[config.mk]
export PLATFORM = asap7
export DESIGN_NAME = pm_loader
export DESIGN_NICKNAME = d
export VERILOG_FILES = /design/src/rtl/pm_loader.sv
export SDC_FILE = /design/constraint.sdc
export NUM_CORES = 1
export LEC_CHECK = 0
export ABC_CLOCK_PERIOD_IN_PS = 660
export BUFFER_PORTS_ARGS = -buffer_cell BUFx3_ASAP7_75t_R
export CORE_MARGIN = 1.5
export CORE_UTILIZATION = 55
export CORNER = BC
export DETAILED_ROUTE_END_ITERATION = 8
export PLACE_DENSITY = 0.77
export SYNTH_ARGS = -nofsm -noshare
export SYNTH_HDL_FRONTEND = slang
export SYNTH_SLANG_ARGS = --single-unit
[constraint.sdc]
# times in ps, capacitances in fF
create_clock -name clk_i -period 660 [get_ports clk_i]
set_input_delay 33 -clock clk_i [delete_from_list [all_inputs] [get_ports clk_i]]
set_output_delay 33 -clock clk_i [all_outputs]
set_load 2 [all_outputs]
[src/rtl/pm_loader.sv]
// Program-memory loader: receives a framed byte stream, packs HI/LO byte pairs into 16-bit
// words written from address 0, and releases the CPU hold only after a matching checksum.
module pm_loader #(
  parameter int unsigned AddrW = 8,   // keep AddrW <= 15 so the word count fits the 16-bit length
  parameter int unsigned DataW = 16
) (
  input  logic             clk_i,
  input  logic             rst_ni,
  input  logic             start_i,
  input  logic             in_valid_i,
  input  logic [7:0]       in_data_i,
  output logic             in_ready_o,
  output logic             pm_we_o,
  output logic [AddrW-1:0] pm_addr_o,
  output logic [DataW-1:0] pm_wdata_o,
  output logic             cpu_hold_o,
  output logic             done_o,
  output logic             error_o,
  output logic [AddrW:0]   word_count_o
);

  typedef enum logic [2:0] {
    StIdle,
    StLenHi,
    StLenLo,
    StDataHi,
    StDataLo,
    StCheck,
    StDone,
    StError
  } state_e;

  localparam logic [16:0] MaxWords = 17'(2 ** AddrW);

  state_e           state_q;
  logic [15:0]      len_q;
  logic [7:0]       hi_q;
  logic [7:0]       csum_q;
  logic [AddrW:0]   word_count_q;
  logic             pm_we_q;
  logic [AddrW-1:0] pm_addr_q;
  logic [DataW-1:0] pm_wdata_q;
  logic             cpu_hold_q;
  logic             done_q;
  logic             error_q;

  logic        accept;
  logic [15:0] len_new;
  logic [15:0] count_next;
  logic        last_word;

  assign in_ready_o = state_q inside {StLenHi, StLenLo, StDataHi, StDataLo, StCheck};
  assign accept     = in_valid_i & in_ready_o;
  assign len_new    = {len_q[15:8], in_data_i};
  // The word being completed is number word_count_q + 1; it is the last one when that equals len.
  assign count_next = 16'(word_count_q) + 16'd1;
  assign last_word  = (count_next == len_q);

  always_ff @(posedge clk_i or negedge rst_ni) begin
    if (!rst_ni) begin
      state_q      <= StIdle;
      len_q        <= '0;
      hi_q         <= '0;
      csum_q       <= '0;
      word_count_q <= '0;
      pm_we_q      <= 1'b0;
      pm_addr_q    <= '0;
      pm_wdata_q   <= '0;
      cpu_hold_q   <= 1'b1;
      done_q       <= 1'b0;
      error_q      <= 1'b0;
    end else begin
      pm_we_q <= 1'b0;
      unique case (state_q)
        StIdle, StDone, StError: begin
          if (start_i) begin
            state_q      <= StLenHi;
            done_q       <= 1'b0;
            error_q      <= 1'b0;
            word_count_q <= '0;
            csum_q       <= '0;
            cpu_hold_q   <= 1'b1;
          end
        end
        StLenHi: begin
          if (accept) begin
            len_q[15:8] <= in_data_i;
            state_q     <= StLenLo;
          end
        end
        StLenLo: begin
          if (accept) begin
            len_q[7:0] <= in_data_i;
            if (len_new == 16'd0 || {1'b0, len_new} > MaxWords) begin
              state_q <= StError;
              error_q <= 1'b1;
            end else begin
              state_q <= StDataHi;
            end
          end
        end
        StDataHi: begin
          if (accept) begin
            hi_q    <= in_data_i;
            csum_q  <= csum_q + in_data_i;
            state_q <= StDataLo;
          end
        end
        StDataLo: begin
          if (accept) begin
            csum_q       <= csum_q + in_data_i;
            pm_we_q      <= 1'b1;
            pm_wdata_q   <= {hi_q, in_data_i};
            pm_addr_q    <= word_count_q[AddrW-1:0];
            word_count_q <= word_count_q + {{AddrW{1'b0}}, 1'b1};
            state_q      <= last_word ? StCheck : StDataHi;
          end
        end
        StCheck: begin
          if (accept) begin
            if (in_data_i == csum_q) begin
              state_q    <= StDone;
              done_q     <= 1'b1;
              cpu_hold_q <= 1'b0;
            end else begin
              state_q <= StError;
              error_q <= 1'b1;
            end
          end
        end
      endcase
    end
  end

  assign pm_we_o      = pm_we_q;
  assign pm_addr_o    = pm_addr_q;
  assign pm_wdata_o   = pm_wdata_q;
  assign cpu_hold_o   = cpu_hold_q;
  assign done_o       = done_q;
  assign error_o      = error_q;
  assign word_count_o = word_count_q;

endmodule

==> results.ini, run 1 <==
[synth]
ys_seq_elements = 72
netlist.area_leader.share_pct = 45.7
synthDistinctLibCells = 37
ys.flop_type = DFFASRHQNx1
syn_area_per_cell_um2 = 0.145
synth-async-reset-ratio_pct = 100
yosysMostFrequentCell = DFFASRHQNx1
yosys-top-cells-area = DFFASRHQNx1 (46%), AO21x1 (6.9%), OA21x2 (5.8%)
syn_inst = 412
yosysTopAreaCell = DFFASRHQNx1
ys_seq_area_share_pct = 45.7
yosys-top-cells-count = DFFASRHQNx1 (72), INVx1 (55), AO21x1 (47)
yosysWarnings = 1
syn-cell-area_um2 = 59.7

[floorplanning]
die_w_um = 13.4
ios = 50
chipHeight_um = 13.4
die_area_um2 = 180
rows = 38
core_area_um2 = 106
start_util_pct = 56.1

[critical_path]
path_cells = INVx1 -> NAND2x1 -> INVx1 -> NAND2x1 -> AO21x1 -> OAI21x1
critPathLaunchType = register
max_stage_delay_ps = 109
path_delay_family = buffers and inverters
critPathMaxFanout = 27
regToRegSetupSlack_ps = 214
arrival_ps = 488
path_buf_inv = 2
end_kind = register
required_ps = 702
critPathKind = reg2reg
critPathSlowestCell = INVx1

[power]
vdd_drop_max_mv = 4.98
power.density_nw_per_um2 = 12700
power_uw = 878
leakage_nw = 33.5

[route]
ant_nets = 0
dr_wl_m3_um = 569
num_vias = 4055
post-route-drc-count = 0
drt-initial-drc-count = 75
drt-m2-wl_um = 406
wl_per_cell_um = 1.86
firstDrtPassIters = 3
wl_m4_um = 100
drt-vias-per-instance = 6.76
finalWirelength_mm = 1.11

[clock_tree]
clockBufferDepth = 2
numCtsBuffers = 9
cts_tree = built
cts_max_level = 3
cts_resized = 0
clock_latency_ps = 48
root_buffer = BUFx2
clkTransAtPathRegs_ps = 26
cts.sinks = 72

[global_routing]
grt_max_degree = 73
grt_first_pass_wirelength_mm = 1.81
grt_use_total_pct = 7.68
grt_pass1_vias = 3827
grt-ovfl-total = 0

[timing]
setup_viol = 0
drv_slew = 0
finalClockSkew_ps = 4.00
hold_viol_final = 0
fin_crit_ps = 446
period_share_pct = 67.6
rsz0062_at_grt = no
max_slew_margin_pct = 43.6
worst_pin_slew_ps = 180
max_freq_ghz = 2.24
tns_ps = 0

[layout]
diodes = 0
nets = 534
syn_to_final_growth_pct = 15.5
fin_util_pct = 64.8
fillerInstances = 581
drive_above_1_share_pct = 28.2

[placement]
gp_congestion = 0.516
dp_hpwl_um = 804
port_buffers = 49

[hold_path]
hp-class = in2reg

[run]
max-cap-violations = 0

[outcome]
status = complete, no violations

==> what timing repair did <==
item,4_1_cts,5_1_grt
endpoints found under the setup margin,0,0
setup buffers,0,0
endpoints found under the hold margin,0,2
hold buffers,0,2
==> through the flow <==
step / hold WS [ps] / setup WS (ps) / std cells / area [µm²]
finish: 3.59 / 214 / 600 / 69.0
CTS: 1.36 / 222 / 598 / 68.8
detailed placement: 40.6 / 227 / 582 / 67.2
global route: 0.551 / 201 / 600 / 69.0
global placement: 39.5 / 241 / 582 / 67.2
floorplan: 7.21 / 404 / 483 / 62.8
==> cell usage in the layout (no fill, tap or decap), types with 7 or more instances in the layout <==
cell,Yosys,layout
AOI21x1,7,7
BUFx2,19,12
TIEHIx1,1,72
INVx1,55,55
BUFx3,4,49
AO21x1,47,47
OA21x2,34,34
AND3x1,20,20
XNOR2x2,15,15
XOR2x2,12,12
OR3x1,7,7
OAI21x1,11,11
NAND2x1,26,26
DFFASRHQNx1,72,72
NOR2x1,26,26
==> kinds of logic after synthesis <==
group / share of synthesized area (%)
compound gates: 21.0
simple gates: 17.1
buf+inv: 7.67
flops: 45.7
xor+xnor: 7.25
fa+ha+maj: 1.25
other cells: 0.0732
==> registers in the layout, summed over array words and instances (netlist names) <==
signal,count
done_o,1
word_count_o,9
csum_q,8
cpu_hold_o,1
pm_addr_o,8
error_o,1
hi_q,8
pm_we_o,1
pm_wdata_o,16
len_q,16
state_q,3
==> layer usage <==
| layer | GRT usage (%) | vias up | share of wire, % |
|---|---|---|---|
| M6 | 0 | 0 | 0 |
| M3 | 16.2 | 243 | 51 |
| M7 | 0 | - | 0 |
| M4 | 2.04 | 44 | 9.0 |
| M1 | - | 1502 | - |
| M2 | 16.8 | 2266 | 36 |
| M5 | 2.44 | 0 | 3.3 |
==> power breakdown <==
group	switching (mW)	total, mW	leakage (nW)	internal (mW)
registers	0.0649	0.323	8.27	0.258
clock network	0.0604	0.114	1.30	0.0537
logic	0.210	0.441	24.0	0.231
==> path summary, 6_finish.rpt <==
check	cells after the start	endpoint	start
setup / recovery	6	word_count_o[1]	state_q[2]
hold / removal	2	len_q[14]	in_data_i[6]
setup reg to reg	6	word_count_o[1]	state_q[2]
hold reg to reg	1	pm_addr_o[7]	pm_addr_o[7]
max in group asynchronous	1	cpu_hold_o	rst_ni
min in group asynchronous	1	done_o	rst_ni
==> area by class of cell <==
cell class | count | area [µm²] | area share (%)
Tie cell | 72 | 3.15 | 4.57
Inverter | 55 | 2.41 | 3.49
Clock buffer | 13 | 1.43 | 2.07
Tap cell | 76 | 2.22 | 3.21
Clock inverter | 3 | 0.248 | 0.359
Multi-Input combinational cell | 258 | 27.8 | 40.3
Timing Repair Buffer | 51 | 4.43 | 6.43
Sequential cell | 72 | 27.3 | 39.6
==> worst register-to-register path, stage delays in order, from the launching register on <==
cell and delay [ps]:
DFFASRHQNx1 75, INVx1 69, NAND2x1 105, INVx1 117, NAND2x1 45, AO21x1 22, OAI21x1 9
Power figures use the tool's default switching activity.
==> run 2, diff against run 1 <==
- ABC_CLOCK_PERIOD_IN_PS: 660 -> 360
- CORE_UTILIZATION: 55 -> 54
- PLACE_DENSITY: 0.77 -> 0.79
- clock period: 660 -> 360 ps (I/O delays scaled with it)
==> results.ini, run 2 (same netlist as run 1, synthesis figures left out) <==
[outcome]
status = complete, no violations

[critical_path]
path_delay_family = simple AND/OR/NAND/NOR gates
end_kind = register
path_buf_inv = 3  ; +1
critPathKind = reg2reg
arrival_ps = 312  ; -176 ps
critPathMaxFanout = 27  ; unchanged
critPathSlowestCell = DFFASRHQNx1
path_cells = INVx1 -> NAND2x1 -> INVx1 -> BUFx3 -> NAND2x1 -> AO21x1 -> OAI21x1
required_ps = 404  ; -298 ps
critPathLaunchType = register
max_stage_delay_ps = 75  ; -34 ps

[floorplanning]
core_area_um2 = 107  ; +1.0%
die_w_um = 13.5  ; +0.72%
chipHeight_um = 13.5  ; +0.72%
ios = 50  ; unchanged
start_util_pct = 55.6  ; -0.58 points
rows = 38  ; unchanged
die_area_um2 = 183  ; +1.4%

[timing]
setup_viol = 0  ; unchanged
rsz0062_at_grt = no
worst_pin_slew_ps = 184  ; +3.76 ps
tns_ps = 0  ; unchanged
max_freq_ghz = 3.73  ; +66%
fin_crit_ps = 268  ; -178 ps
drv_slew = 0  ; unchanged
period_share_pct = 74.4  ; +6.8 points
fin_ws_ps = 92.0  ; -122 ps
finalClockSkew_ps = 5.47  ; +1.47 ps
hold_viol_final = 0  ; unchanged
max_slew_margin_pct = 42.4  ; -1.2 points

[route]
firstDrtPassIters = 3  ; unchanged
drt-m2-wl_um = 407  ; +0.25%
wl_per_cell_um = 1.82  ; -1.6%
post-route-drc-count = 0  ; unchanged
drt-vias-per-instance = 6.69  ; -1.1%
finalWirelength_mm = 1.13  ; +1.2%
num_vias = 4125  ; +1.7%
ant_nets = 0  ; unchanged
drt-initial-drc-count = 153  ; +100%
wl_m4_um = 113  ; +13%
dr_wl_m3_um = 575  ; +1.1%

[layout]
syn_to_final_growth_pct = 17.2
nets = 552  ; +3.4%
drive_above_1_share_pct = 30.5  ; +2.3 points
diodes = 0  ; unchanged
final_cell_mix = DFFASRHQNx1 (72), TIEHIx1 (72), INVx1 (55)

[placement]
port_buffers = 49  ; unchanged
gp_congestion = 0.545  ; +5.5%
dp_slack_ps = 95.8  ; -131 ps
dp_hpwl_um = 814  ; +1.2%

[clock_tree]
numCtsBuffers = 9  ; unchanged
clockBufferDepth = 2  ; unchanged
cts.sinks = 72  ; unchanged
cts_max_level = 3  ; unchanged
cts_resized = 0  ; unchanged
cts_tree = built
clock_latency_ps = 48  ; about the same
root_buffer = BUFx2
clkTransAtPathRegs_ps = 27  ; +2 ps

[global_routing]
grt_first_pass_wirelength_mm = 1.81  ; +0.44%
grt_max_degree = 73  ; unchanged
grt-ovfl-total = 0  ; unchanged
grt_use_total_pct = 7.65  ; -0.031 points
grt_pass1_vias = 3724  ; -2.7%

[power]
power.density_nw_per_um2 = 22700  ; +78%
power_mw = 1.59  ; +81%
leakage_nw = 34.2  ; +2.1%
vdd_drop_max_mv = 7.78  ; +56%

[hold_path]
hp-class = in2reg

[run]
max-cap-violations = 0  ; unchanged

[run 2: cell types whose count changed in the layout (fill, tap and decap cells not counted)]
| cell | before | now |
|---|---|---|
| BUFx12 | 3 | 1 |
| BUFx2 | 12 | 25 |
| BUFx3 | 49 | 54 |
| INVx3 | 2 | 1 |
| INVx4 | 0 | 2 |
[run 2: metal layers]
| metal | share of wire (%) | up-vias | global-route usage (%) |
|---|---|---|---|
| M1 | - | 1537 | - |
| M3 | 51 | 268 | 15.9 |
| M6 | 0 | 0 | 0 |
| M2 | 36 | 2284 | 17.3 |
| M5 | 2.7 | 0 | 2.04 |
| M7 | 0 | - | 0 |
| M4 | 10 | 36 | 2.12 |
[run 2: tightest hold or removal path, cell delays in order]
cell	delay, ps
BUFx3	12
INVx1	8
NOR2x1	14
AOI211x1	10
[run 2: layout make-up]
type | instances | area, µm²
Clock inverter | 4 | 0.350
Tie cell | 72 | 3.15
Timing Repair Buffer | 69 | 5.82
Multi-Input combinational cell | 258 | 27.8
Sequential cell | 72 | 27.3
Clock buffer | 11 | 0.962
Tap cell | 76 | 2.22
Inverter | 55 | 2.41
Fill cell | 552 | 37.5
[run 2: final timing paths]
check / to / slack [ps] / depth (start not counted) / start
min: error_o / 3 / 4 / start_i
min in group asynchronous: pm_wdata_o[7] / 4 / 2 / rst_ni
max in group asynchronous: cpu_hold_o / 296 / 2 / rst_ni
max reg2reg: word_count_o[1] / 92 / 7 / state_q[2]
min reg2reg: pm_addr_o[7] / 40 / 1 / pm_addr_o[7]
max: word_count_o[1] / 92 / 7 / state_q[2]
[run 2: what timing repair did]
item                      in CTS  in global routing
hold buffers                  12                  3
hold endpoints to repair      31                 17
setup buffers                  0                  0
[run 2: metrics by stage]
step / area, µm² / util [%] / instances / hold slack (ps)
global placement: 67.6 / 62.9 / 587 / 39.4
CTS: 69.8 / 64.9 / 614 / 0.206
finish: 70.0 / 65.1 / 617 / 2.61
floorplan: 62.8 / - / 483 / -7.79
detailed placement: 67.6 / 62.9 / 587 / 39.6
global route: 70.0 / 65.1 / 617 / 0.00898
[run 2: report_power, final]
group | leakage, nW | total, mW | switching, mW | internal [mW]
clock network | 0.924 | 0.174 | 0.111 | 0.0631
registers | 8.27 | 0.593 | 0.120 | 0.473
logic | 25.0 | 0.820 | 0.389 | 0.431
total | 34.2 | 1.59 | 0.620 | 0.967
==> run 3, diff against run 2 <==
- ABC_CLOCK_PERIOD_IN_PS: 360 -> 220
- clock period: 360 -> 220 ps (I/O delays scaled with it)
==> results.ini, run 3 (same netlist as run 1, synthesis figures left out) <==
[outcome]
status = complete, but fails checks
violations = negative setup slack

[route]
drt-initial-drc-count = 119  ; -22%
wl_per_cell_um = 1.78  ; -2.7%
ant_nets = 0  ; unchanged
finalWirelength_mm = 1.20  ; +6.7%
post-route-drc-count = 0  ; unchanged
firstDrtPassIters = 3  ; unchanged
num_vias = 4387  ; +6.4%
drt-vias-per-instance = 6.48  ; -3.1%

[power]
clkPwrFrac_pct = 11.5  ; +0.5 points
switchingPower_mw = 1.05  ; +70%
seq_power_share_pct = 33.0  ; -4.4 points
swShare_pct = 37.8  ; -1.2 points
leakage_nw = 39.8  ; +16%
vdd_drop_max_mv = 13.8  ; +77%
comb_power_share_pct = 55.4  ; +3.7 points
power.density_nw_per_um2 = 36800  ; +62%
p_int_mw = 1.73  ; +79%

[timing]
period_share_pct = 115  ; +40 points
rsz0062_at_grt = yes
max_freq_ghz = 3.97  ; +6.3%
finalClockSkew_ps = 5.15  ; -0.315 ps
fin_ws_ps = -32.1  ; -124 ps
hold_slack_ps = 3.39  ; +0.780 ps
drv_slew = 0  ; unchanged
max_slew_margin_pct = 60.9  ; +18 points
worst_pin_slew_ps = 125  ; -59.0 ps
fin_crit_ps = 252  ; -15.9 ps
hold_viol_final = 0  ; unchanged
setup_viol = 2  ; +2

[critical_path]
arrival_ps = 286  ; -26 ps
critPathKind = reg2reg
path_cells = INVx2 -> AO21x1 -> OA211x2 -> OA21x2 -> NOR2x1 -> NOR2x1 -> FAx1 -> FAx1 -> XNOR2x2 -> AOI211x1 -> NOR2x1
cp.depth = 11  ; +4
critPathMaxFanout = 3  ; -89%
cp-endpoint = csum_q[7]
rr_worst_depth = 11  ; +4
path_delay_family = compound AO/OA/AOI/OAI gates
crit_path_start = csum_q[0]
required_ps = 253  ; -151 ps
critPathLaunchType = register
end_kind = register
cp_common_cell = NOR2x1
regToRegSetupSlack_ps = -32  ; -124 ps
max_stage_delay_ps = 49  ; -26 ps
worst_r2r_startpoint = csum_q[0]
critPathSlowestCell = DFFASRHQNx1
timing.rr.end = csum_q[7]
path_buf_inv = 1  ; -2

[floorplanning]
chipHeight_um = 13.5  ; unchanged
core_area_um2 = 107  ; unchanged
die_area_um2 = 183  ; unchanged
start_util_pct = 55.6  ; unchanged
ios = 50  ; unchanged
rows = 38  ; unchanged
die_w_um = 13.5  ; unchanged

[clock_tree]
clockBufferDepth = 2  ; unchanged
root_buffer = BUFx2
clkTransAtPathRegs_ps = 27  ; about the same
clock_latency_ps = 49  ; about the same
cts_tree = built
cts.sinks = 72  ; unchanged
numCtsBuffers = 9  ; unchanged
cts_max_level = 3  ; unchanged

[global_routing]
grt_use_m3_pct = 16.7  ; +0.85 points
grt-ovfl-total = 0  ; unchanged
busiest_layer = M2
grt_first_pass_wirelength_mm = 1.92  ; +6.0%
grt_max_degree = 37  ; -49%
grt_use_m4_pct = 2.56  ; +0.44 points
use_m2_pct = 17.8  ; +0.54 points
grt_pass1_vias = 4063  ; +9.1%
grt_use_total_pct = 8.05  ; +0.40 points

[layout]
final_cell_mix = BUFx3 (97), DFFASRHQNx1 (72), TIEHIx1 (72)
diodes = 0  ; unchanged
stdcell_area_um2 = 75.5  ; +7.8%
drive_above_1_share_pct = 37.8  ; +7.3 points
syn_to_final_growth_pct = 26.4
nets = 611  ; +11%
layout_commonest_cell = BUFx3
fillerInstances = 564  ; +2.2%
fin_util_pct = 70.2  ; +5.1 points

[placement]
placed_cell_area_um2 = 70.8  ; +4.8%
port_buffers = 49  ; unchanged
dp_hpwl_um = 877  ; +7.8%
gp_congestion = 0.550  ; +1.0%

[hold_path]
hp-class = in2reg
worst_hold_startpoint = start_i

[run]
max-cap-violations = 0  ; unchanged

[run 3: what timing repair did]
item / 4_1_cts / 5_1_grt
hold endpoints to repair: 74 / 2
hold buffers: 28 / 2
resized for setup: 0 / 2
setup buffers: 1 / 7
setup endpoints to repair: 3 / 5
pin swaps: 0 / 14
[run 3: power by group through the flow]
| stage | Sequential, mW | Clock [mW] | Combinational (mW) |
|---|---|---|---|
| after detailed placement | 0.933 | 0 | 1.48 |
| final | 0.918 | 0.321 | 1.54 |
| after global placement | 0.930 | 0 | 1.47 |
| after global routing | 0.930 | 0.338 | 1.61 |
| after CTS | 0.918 | 0.321 | 1.52 |
| after floorplan | 0.919 | 0 | 1.15 |
[run 3: per-layer routing]
layer,up-vias,wire [µm]
M2,2436,428
M7,-,0
M1,1656,-
M4,38,115
M5,0,34
M6,0,0
M3,257,624
[run 3: how the worst min path moves through the flow]
stage | slack, ps | end | cells after the start
after global placement | 24 | pm_addr_o[7] | 1
after global routing | 0.9 | len_q[11] | 4
final | 3 | done_o | 5
after detailed placement | 22 | pm_addr_o[7] | 1
after floorplan | -15 | cpu_hold_o | 0
after CTS | 0.5 | pm_wdata_o[6] | 4
[run 3: layout make-up]
cell class,instances,area [µm²],share of cell area (%)
Multi-Input combinational cell,258,28.0,37.1
Timing Repair Buffer,128,10.8,14.3
Sequential cell,72,27.3,36.2
Clock buffer,13,1.27,1.68
Tie cell,72,3.15,4.17
Inverter,55,2.42,3.21
Tap cell,76,2.22,2.94
Clock inverter,3,0.277,0.367
[run 3: per-stage QoR]
step	power [mW]	TNS [ps]	std cells	setup WS [ps]
global placement	2.40	-27.9	623	-23.1
floorplan	2.07	-48.6	483	-33.4
finish	2.78	-45.1	677	-32.1
detailed placement	2.42	-36.2	623	-26.2
global route	2.88	-72.8	677	-42.1
CTS	2.76	-43.5	668	-31.3
[run 3: worst register-to-register path, stage by stage (launching register included)]
cell and delay (ps):
DFFASRHQNx1 49, INVx2 10, AO21x1 17, OA211x2 28, OA21x2 19, NOR2x1 8
NOR2x1 11, FAx1 24, FAx1 19, XNOR2x2 25, AOI211x1 15, NOR2x1 10
